**config.mk**
```make
export PLATFORM = asap7
export DESIGN_NAME = fetch_stage
export DESIGN_NICKNAME = d
export VERILOG_FILES = /design/src/rtl/fetch_stage_pkg.sv /design/src/rtl/fetch_fifo.sv /design/src/rtl/fetch_stage.sv
export SDC_FILE = /design/constraint.sdc
export NUM_CORES = 1
export LEC_CHECK = 0
export ABC_AREA = 0
export CORE_MARGIN = 0.5
export CORE_UTILIZATION = 32
export CORNER = WC
export CTS_CLUSTER_SIZE = 12
export DETAILED_ROUTE_END_ITERATION = 10
export DONT_BUFFER_PORTS = 1
export PLACE_DENSITY = 0.48
export SLEW_MARGIN = 20
export SYNTH_ARGS = -nofsm -noshare
export SYNTH_HDL_FRONTEND = slang
export SYNTH_SLANG_ARGS = --single-unit
```
**constraint.sdc**
```tcl
# times in ps, capacitances in fF
create_clock -name clk_i -period 1680 [get_ports clk_i]
set_input_delay 504 -clock clk_i [delete_from_list [all_inputs] [get_ports clk_i]]
set_output_delay 504 -clock clk_i [all_outputs]
set_load 1 [all_outputs]
```
**src/rtl/fetch_stage_pkg.sv**
```systemverilog
// Shared fetch-side types and constants for the RV32 front end.
package fetch_stage_pkg;

  localparam logic [31:0] BOOT_OFFSET = 32'h0000_8000;
  localparam logic [31:0] BOOT_ADDR   = BOOT_OFFSET;
  localparam logic [31:0] INSTR_LEN   = 32'd4;

  typedef enum logic [1:0] {
    FETCH_IDLE,
    FETCH_REQ,
    FETCH_WAIT
  } fetch_state;

  // One buffered instruction: fetch address plus returned word
  typedef struct packed {
    logic [31:0] pc;
    logic [31:0] instr;
  } fetch_entry_t;

endpackage

```
**src/rtl/fetch_fifo.sv**
```systemverilog
// Small instruction buffer between the memory bus and decode.
// Flush wins over push/pop; push is accepted when full only alongside a pop.
module fetch_fifo
  import fetch_stage_pkg::*;
#(
  parameter int DEPTH = 2,
  localparam int AW = $clog2(DEPTH),
  localparam int CW = $clog2(DEPTH + 1)
) (
  input  logic          clk,
  input  logic          rst,
  input  logic          push,
  input  fetch_entry_t  wdata,
  input  logic          pop,
  input  logic          flush,
  output fetch_entry_t  rdata,
  output logic [CW-1:0] count,
  output logic          full,
  output logic          empty
);

  fetch_entry_t  mem [DEPTH];
  logic [AW-1:0] wr_ptr, rd_ptr;
  logic          do_push, do_pop;

  assign empty   = (count == '0);
  assign full    = (count == CW'(DEPTH));
  assign do_pop  = pop && !empty && !flush;
  assign do_push = push && (!full || do_pop) && !flush;
  assign rdata   = mem[rd_ptr];

  // Pointer/count bookkeeping and entry storage; entries clear on reset so
  // the head outputs read zero until the first word lands
  always_ff @(posedge clk or posedge rst) begin
    if (rst) begin
      wr_ptr <= '0;
      rd_ptr <= '0;
      count  <= '0;
      for (int i = 0; i < DEPTH; i++) mem[i] <= '0;
    end else if (flush) begin
      wr_ptr <= '0;
      rd_ptr <= '0;
      count  <= '0;
    end else begin
      if (do_push) begin
        mem[wr_ptr] <= wdata;
        wr_ptr      <= wr_ptr + AW'(1);
      end
      if (do_pop) rd_ptr <= rd_ptr + AW'(1);
      count <= count + CW'(do_push) - CW'(do_pop);
    end
  end

endmodule

```
**src/rtl/fetch_stage.sv**
```systemverilog
// RV32 instruction fetch: owns the fetch PC, runs one-outstanding req/gnt/rvalid
// transactions and buffers returned words for decode. Redirects flush the
// buffer and mark any in-flight response as stale.
module fetch_stage
  import fetch_stage_pkg::*;
#(
  parameter logic [31:0] BOOT_ADDR  = fetch_stage_pkg::BOOT_ADDR,
  parameter int          FIFO_DEPTH = 2
) (
  input  logic        clk_i,
  input  logic        rst_i,
  output logic        instr_req_o,
  output logic [31:0] instr_addr_o,
  input  logic        instr_gnt_i,
  input  logic        instr_rvalid_i,
  input  logic [31:0] instr_rdata_i,
  input  logic        redirect_i,
  input  logic [31:0] redirect_pc_i,
  output logic        instr_valid_o,
  output logic [31:0] instr_rdata_o,
  output logic [31:0] instr_pc_o,
  input  logic        instr_ready_i
);

  localparam int CW = $clog2(FIFO_DEPTH + 1);
  localparam int OW = CW + 1;

  fetch_state   state_q, state_d;
  logic [31:0]  fetch_pc_q, fetch_pc_d;
  logic [31:0]  addr_q;
  logic         discard_q;
  logic         rv_accept, push, pop;
  logic [CW-1:0] count;
  logic         fifo_full, fifo_empty;
  logic [OW-1:0] occ_after;
  fetch_entry_t head, wentry;

  // Responses only count while we are waiting for one; anything else is noise
  assign rv_accept = (state_q == FETCH_WAIT) && instr_rvalid_i;
  assign push      = rv_accept && !discard_q && !redirect_i;
  assign pop       = !fifo_empty && instr_ready_i;
  assign occ_after = OW'(count) + OW'(push) - OW'(pop);
  // addr_q is frozen through REQ and WAIT, so it is the PC of the returning word
  assign wentry    = '{pc: addr_q, instr: instr_rdata_i};

  fetch_fifo #(.DEPTH(FIFO_DEPTH)) u_fifo (
    .clk   (clk_i),
    .rst   (rst_i),
    .push  (push),
    .wdata (wentry),
    .pop   (pop),
    .flush (redirect_i),
    .rdata (head),
    .count (count),
    .full  (fifo_full),
    .empty (fifo_empty)
  );

  // FSM state register
  always_ff @(posedge clk_i or posedge rst_i) begin
    if (rst_i) state_q <= FETCH_IDLE;
    else       state_q <= state_d;
  end

  // FSM next state: at most one request in flight, and a new one only when
  // its word is guaranteed a slot
  always_comb begin
    state_d = state_q;
    unique case (state_q)
      FETCH_IDLE: if (!fifo_full) state_d = FETCH_REQ;
      FETCH_REQ:  if (instr_gnt_i) state_d = FETCH_WAIT;
      FETCH_WAIT: if (instr_rvalid_i)
                    state_d = (redirect_i || occ_after < OW'(FIFO_DEPTH)) ? FETCH_REQ
                                                                          : FETCH_IDLE;
      default:    state_d = FETCH_IDLE;
    endcase
  end

  // FSM outputs, decoded from the state register only
  always_comb begin
    instr_req_o = (state_q == FETCH_REQ);
  end

  // Next fetch PC: a stale (discarded) grant must not advance the new stream
  always_comb begin
    fetch_pc_d = fetch_pc_q;
    if (redirect_i)
      fetch_pc_d = redirect_pc_i & ~32'h3;
    else if (state_q == FETCH_REQ && instr_gnt_i && !discard_q)
      fetch_pc_d = fetch_pc_q + INSTR_LEN;
  end

  // Fetch PC and request address; the address is captured on entry to REQ
  // and held until the response returns
  always_ff @(posedge clk_i or posedge rst_i) begin
    if (rst_i) begin
      fetch_pc_q <= BOOT_ADDR;
      addr_q     <= BOOT_ADDR;
    end else begin
      fetch_pc_q <= fetch_pc_d;
      if (state_d == FETCH_REQ && state_q != FETCH_REQ) addr_q <= fetch_pc_d;
    end
  end

  // Discard flag: a redirect while a request is pending (granted or not)
  // poisons that request's response; an rvalid in the redirect cycle is
  // dropped directly and leaves nothing pending
  always_ff @(posedge clk_i or posedge rst_i) begin
    if (rst_i)           discard_q <= 1'b0;
    else if (redirect_i) discard_q <= (state_q == FETCH_REQ) ||
                                      (state_q == FETCH_WAIT && !instr_rvalid_i);
    else if (rv_accept)  discard_q <= 1'b0;
  end

  assign instr_addr_o  = addr_q;
  assign instr_valid_o = !fifo_empty;
  assign instr_rdata_o = head.instr;
  assign instr_pc_o    = head.pc;

endmodule

```
==> results of run 1 <==
where the power goes:
part / internal [mW] / switching, mW
clock network: 0.0662 / 0.0448
logic: 0.0732 / 0.0682
registers: 0.138 / 0.0241
total: 0.278 / 0.137
final timing paths:
| kind | slack (ps) | endpoint |
|---|---|---|
| max | 599 | instr_pc_o[7] |
| min | 82 | fetch_pc_q[0]$_DFF_PP0_ |
| max reg2reg | 980 | u_fifo.mem[46]$_DFFE_PP0P_ |
| min reg2reg | 82 | fetch_pc_q[0]$_DFF_PP0_ |
| max in group asynchronous | 1008 | instr_addr_o[15]$_DFFE_PP1P_ |
| min in group asynchronous | 385 | u_fifo.mem[66]$_DFFE_PP0P_ |
placed cells by master (no fill, tap or decap), types with 3 or more instances in the layout:
cell / count
OAI21x1: 9
OR5x1: 9
INVx3: 3
NAND2x1: 178
BUFx5: 6
OA211x2: 7
NOR3x1: 6
AOI21x1: 3
OA31x2: 9
DFFASRHQNx1: 199
BUFx16f: 21
AND3x1: 13
XOR2x2: 4
OA221x2: 4
AOI211x1: 3
AO31x2: 17
OR4x2: 3
OA21x2: 226
AND5x1: 5
TIEHIx1: 199
INVx1: 124
OR3x1: 51
BUFx2: 7
AO21x1: 13
AND4x1: 6
BUFx8: 4
AOI22x1: 4
OR2x2: 42
OR4x1: 19
BUFx10: 3
NOR2x1: 11
AND2x2: 28
kinds of logic after synthesis:
logic type	synth area share [%]
flops	47.84
xor+xnor	0.6102
simple gates	21.75
buf+inv	7.322
compound gates	22.46
other cells	0.02774
routing by layer:
layer	track usage [%]	share of wire (%)
M2	20.29	42
M3	14.50	44
M7	0	0
M5	2.215	3.3
M6	0	0
M4	3.863	9.8
cell type report:
class                      instances  area share [%]
tie                              199           4.958
multi-input combinational        683           40.25
timing repair buffer              20           1.794
clock inverter                     8          0.4069
inverter                         126           3.189
clock buffer                      24           3.712
tap                              164           2.724
sequential                       199           42.97
worst max-delay path, stage by stage (launching register included):
cell	delay, ps
DFFASRHQNx1	108
BUFx5	79
BUFx5	75
BUFx16f	43
BUFx16f	45
NAND2x1	29
OA21x2	41
state kept, by name (all words and copies together) (netlist names):
| register | count |
|---|---|
| u_fifo.mem | 128 |
| u_fifo.rd_ptr | 1 |
| discard_q | 1 |
| instr_addr_o | 32 |
| state_q | 2 |
| u_fifo.count | 2 |
| fetch_pc_q | 32 |
| u_fifo.wr_ptr | 1 |
stage by stage:
| step | utilization (%) | std cells | cell area [um^2] | hold WS [ps] |
|---|---|---|---|---|
| floorplan | - | 1287 | 166.4 | 79.50 |
| global placement | 33.96 | 1384 | 166.5 | 80.62 |
| detailed placement | 33.96 | 1384 | 166.5 | 80.53 |
| CTS | 35.44 | 1416 | 173.7 | 80.43 |
| global route | 35.82 | 1423 | 175.6 | 84.86 |
| finish | 35.82 | 1423 | 175.6 | 82.29 |
==> flow_summary.json, run 1 <==
{
  "worstSetupPathType": "flop to output pin",
  "period_minus_slack_ps": 1081,
  "grt_max_degree": 84,
  "path_max_fanout": 59,
  "fin_tns_setup_ps": 0,
  "finalNetCount": 1316,
  "arrival_ps": 577,
  "yosysWarnings": 1,
  "min_from": "fetch_pc_q[0]$_DFF_PP0_",
  "regToRegStartpoint": "state_q[1]$_DFF_PP0_",
  "p_leak_nw": 1737,
  "synth-seq-cells": 199,
  "skew_ps": 12.19,
  "wl_m4_um": 351,
  "grt_pass1_wl_um": 5317,
  "rsz0062_at_grt": "false",
  "synth_area_leader_cell": "DFFASRHQNx1",
  "dp_hpwl_um": 2398,
  "endpoint_kind": "output pin",
  "ff_latch_area_um2": 75.44,
  "ys.flop_type": "DFFASRHQNx1",
  "design.portCount": 168,
  "ant_nets": 0,
  "worstRegToRegCells": 7,
  "synthArstFlopShare_pct": 100.0,
  "cts-hold-fix-buffers": 0,
  "totalWireLength_um": 3590,
  "rows": 82,
  "setup_violations": 0,
  "worstSetupStartpointType": "flop",
  "cts_tree": "done",
  "maxCapViolations": 0,
  "yosysMostFrequentCell": "OA21x2",
  "die_w_um": 23.20,
  "cts_setup_buffers": 0,
  "start_util_pct": 32.17,
  "fill_cells": 2433,
  "clock-sinks": 199,
  "grt.total_usage_pct": 8.232,
  "grt_pass1_vias": 8738,
  "p_total_mw": 0.4167,
  "netlist_area_um2": 157.7,
  "startpoint": "u_fifo.rd_ptr$_DFFE_PP0P_",
  "port-buffer-count": 0,
  "viasPerCell": 7.149,
  "synth_top_area_share_pct": 47.84,
  "layout-drive-gt1-share_pct": 31.77,
  "slew_headroom_pct": 24.24,
  "max_freq_mhz": 925.2,
  "clock_path_buffers": 2,
  "finalHoldViolCount": 0,
  "die_area_um2": 538.2,
  "core_region_area_um2": 490.2,
  "die_h_um": 23.20,
  "synth.distinct_cells": 38,
  "gp_congestion": 0.5259,
  "htreeDepth": 4,
  "required_ps": 1176,
  "ir_drop_mv": 0.7303,
  "clk_latency_ps": 120,
  "syn_inst": 1089,
  "worstHoldPathType": "flop to flop",
  "synth_area_leaders": "DFFASRHQNx1 (48%), OA21x2 (15%), NAND2x1 (9.9%)",
  "m3_length_um": 1595,
  "cts_resized": 0,
  "power_per_cell_area_mw_per_mm2": 2373,
  "multi_input_area_um2": 70.67,
  "cts_buffers": 17,
  "dp_slack_ps": 692.8,
  "syn_avg_cell_area_um2": 0.1448,
  "insertedDiodeCount": 0,
  "synth-seq-area-share_pct": 47.84,
  "clockRootBuffer": "BUFx8",
  "syn_to_final_growth_pct": 11.34,
  "drv_slew": 0,
  "m2_length_um": 1525,
  "worst_pin_slew_ps": 242.4,
  "drc": 0,
  "fin_crit_sh_pct": 64.34,
  "drt_first_pass_iters": 4,
  "grt.overflow.total": 0,
  "wl_per_cell_um": 2.523,
  "hold_depth": 1,
  "fin_ws_ps": 599.1,
  "netlist_top_cells_count": "OA21x2 (226), DFFASRHQNx1 (199), NAND2x1 (178)",
  "vias": 10170,
  "status": "complete, no violations",
  "dr.first_iter.drc_count": 255,
  "clkTransAtPathRegs_ps": 21
}
Note: power is estimated with default switching activity, not from simulation.
==> run 2: changes to the inputs <==
--- a/config.mk
+++ b/config.mk
@@ -5,14 +5,14 @@
 export SDC_FILE = /design/constraint.sdc
 export NUM_CORES = 1
 export LEC_CHECK = 0
-export ABC_AREA = 0
+export ABC_AREA = 1
 export CORE_MARGIN = 0.5
 export CORE_UTILIZATION = 32
 export CORNER = WC
 export CTS_CLUSTER_SIZE = 12
 export DETAILED_ROUTE_END_ITERATION = 10
 export DONT_BUFFER_PORTS = 1
-export PLACE_DENSITY = 0.48
+export PLACE_DENSITY = 0.46
 export SLEW_MARGIN = 20
 export SYNTH_ARGS = -nofsm -noshare
 export SYNTH_HDL_FRONTEND = slang
==> constraint.sdc (replaced) <==
# times in ps, capacitances in fF
create_clock -name clk_i -period 1120 [get_ports clk_i]
set_input_delay 336 -clock clk_i [delete_from_list [all_inputs] [get_ports clk_i]]
set_output_delay 336 -clock clk_i [all_outputs]
set_load 1 [all_outputs]
==> flow_summary.json, run 2 <==
{
  "port-buffer-count": 0,
  "netlist_area_um2": 156.8,
  "wl_m4_um": 259,
  "synth.distinct_cells": 32,
  "fin_crit_sh_pct": 70.40,
  "arrival_ps": 452,
  "clkTransAtPathRegs_ps": 20,
  "netSwitchingFraction_pct": 33.33,
  "clkPwrFrac_pct": 28.8,
  "synth_area_leaders": "DFFASRHQNx1 (48%), NOR2x1 (10%), NAND2x1 (7.5%)",
  "skew_ps": 9.395,
  "internal_power_mw": 0.3886,
  "yosysMostFrequentCell": "DFFASRHQNx1",
  "maxCapViolations": 0,
  "cp-endpoint": "instr_pc_o[25]",
  "yosysWarnings": 1,
  "syn_avg_cell_area_um2": 0.1385,
  "p_total_mw": 0.5854,
  "clk_latency_ps": 119,
  "worstHoldPathType": "flop to flop",
  "drt_first_pass_iters": 4,
  "syn_inst": 1132,
  "worstSetupPathType": "flop to output pin",
  "dpl.cell_count": 1444,
  "endpoint_kind": "output pin",
  "dr.first_iter.drc_count": 159,
  "ir_drop_mv": 2.243,
  "clock-sinks": 199,
  "setup_violations": 0,
  "clockRootBuffer": "BUFx8",
  "place_area_um2": 166.2,
  "synth_area_leader_cell": "DFFASRHQNx1",
  "htreeDepth": 4,
  "synth_top_area_share_pct": 48.10,
  "multi_input_area_um2": 68.70,
  "m3_length_um": 1541,
  "fin_cells": 1479,
  "ff_latch_area_um2": 75.44,
  "timing.rr.end": "u_fifo.mem[39]$_DFFE_PP0P_",
  "largest_register": "u_fifo.mem",
  "start_util_pct": 32.47,
  "drv_slew": 0,
  "synthArstFlopShare_pct": 100.0,
  "die_h_um": 23.14,
  "cts-hold-fix-buffers": 0,
  "clock_path_buffers": 2,
  "fill_cells": 2457,
  "dp_hpwl_um": 2414,
  "netSwitchingPower_mw": 0.1951,
  "grt_pass1_vias": 8550,
  "status": "complete, no violations",
  "totalWireLength_um": 3413,
  "wl_per_cell_um": 2.308,
  "ant_nets": 0,
  "core_region_area_um2": 483.0,
  "power_per_cell_area_mw_per_mm2": 3350,
  "grt.total_usage_pct": 7.983,
  "cts_buffers": 17,
  "m2_length_um": 1461,
  "finalNetCount": 1375,
  "seqPwrFrac_pct": 40.7,
  "max_freq_mhz": 1268,
  "cts_resized": 0,
  "netlist_top_cells_count": "DFFASRHQNx1 (199), NOR2x1 (179), INVx1 (160)",
  "slew_headroom_pct": 28.00,
  "largest_reg_flops": 128,
  "die_area_um2": 535.4,
  "vias": 9648,
  "r2r_slack_ps": 473,
  "worstSetupStartpointType": "flop",
  "p_leak_nw": 1710,
  "worstRegToRegCells": 10,
  "synth-seq-cells": 199,
  "finalHoldViolCount": 0,
  "final_area_um2": 174.7,
  "startpoint": "u_fifo.rd_ptr$_DFFE_PP0P_",
  "ys.flop_type": "DFFASRHQNx1",
  "drc": 0,
  "grt_max_degree": 77,
  "layout-drive-gt1-share_pct": 15.64,
  "regToRegStartpoint": "state_q[1]$_DFF_PP0_",
  "viasPerCell": 6.523,
  "die_w_um": 23.14,
  "fin_tns_setup_ps": 0,
  "grt_pass1_wl_um": 5140,
  "cts_setup_buffers": 0,
  "path_max_fanout": 51,
  "rows": 81,
  "worst_pin_slew_ps": 230.4,
  "insertedDiodeCount": 0,
  "gp_congestion": 0.5300,
  "mostFrequentLayoutCells": "DFFASRHQNx1 (199), TIEHIx1 (199), NOR2x1 (179)",
  "syn_to_final_growth_pct": 11.42,
  "cts_tree": "done",
  "period_minus_slack_ps": 788.5,
  "design.portCount": 168,
  "grt.overflow.total": 0,
  "required_ps": 784,
  "synth-seq-area-share_pct": 48.10,
  "rsz0062_at_grt": "false",
  "combPwrFrac_pct": 30.4
}
[run 2: changes by cell type after synthesis, moves of 37 or more]
cell     delta
AO21x1     +98
AOI21x1    +54
BUFx2      -37
NAND2x1    -43
NOR2x1    +168
OA21x2    -135
OR2x2      -39
OR3x1      -49
[run 2: cell type report]
cell class                      instances  area share, %
Multi-Input combinational cell        707          39.32
Tap cell                              162          2.703
Inverter                              165          4.230
Tie cell                              199          4.981
Sequential cell                       199          43.17
Clock buffer                           27          3.988
Timing Repair Buffer                   16          1.418
Clock inverter                          4         0.1919
[run 2: how the worst min path moves through the flow]
stage,startpoint,to,cells past startpoint
2_1_floorplan,fetch_pc_q[1]$_DFF_PP0_,fetch_pc_q[1]$_DFF_PP0_,1
3_3_place_gp,fetch_pc_q[0]$_DFF_PP0_,fetch_pc_q[0]$_DFF_PP0_,1
3_5_place_dp,fetch_pc_q[1]$_DFF_PP0_,fetch_pc_q[1]$_DFF_PP0_,1
4_1_cts,fetch_pc_q[1]$_DFF_PP0_,fetch_pc_q[1]$_DFF_PP0_,1
5_1_grt,fetch_pc_q[1]$_DFF_PP0_,fetch_pc_q[1]$_DFF_PP0_,1
6_report,fetch_pc_q[1]$_DFF_PP0_,fetch_pc_q[1]$_DFF_PP0_,1
[run 2: per-stage QoR]
step	utilization (%)	setup slack, ps	hold slack, ps
detailed placement	34.41	286.2	81.41
global route	36.18	301.2	83.87
finish	36.18	331.5	81.02
CTS	35.92	325.2	81.31
global placement	34.41	284.8	81.08
floorplan	-	177.4	79.52
[run 2: power groups by stage]
stage                     registers, mW  logic, mW  clock network [mW]
after floorplan                   0.240      0.161                   0
after global placement            0.242      0.180                   0
after detailed placement          0.242      0.181                   0
after CTS                         0.239      0.182               0.173
after global routing              0.242      0.192               0.179
final                             0.238      0.178               0.169
[run 2: cell families (layout without fill, tap and decap cells)]
| logic type | Yosys count | after routing | synth area share, % |
|---|---|---|---|
| AND/OR/NAND/NOR | 409 | 409 | 24.19 |
| AO/OA/AOI/OAI | 289 | 289 | 18.69 |
| buffers and inverters | 225 | 212 | 8.078 |
| flip-flops | 199 | 199 | 48.10 |
| XOR/XNOR | 9 | 9 | 0.9203 |
| other | 1 | 199 | 0.02789 |
[run 2: worst max-delay path, cell delays in order, from the launching register on]
cell and delay [ps]:
DFFASRHQNx1 98, BUFx3 120, NOR2x1 52, AO21x1 49
[run 2: layer usage]
layer / up-vias / part of all wire (%) / track usage, %
M2: 5460 / 43 / 18.86
M6: 0 / 0 / 0
M3: 398 / 45 / 14.60
M4: 116 / 7.6 / 3.438
M1: 3674 / - / -
M5: 0 / 4.4 / 2.736
M7: - / 0 / 0
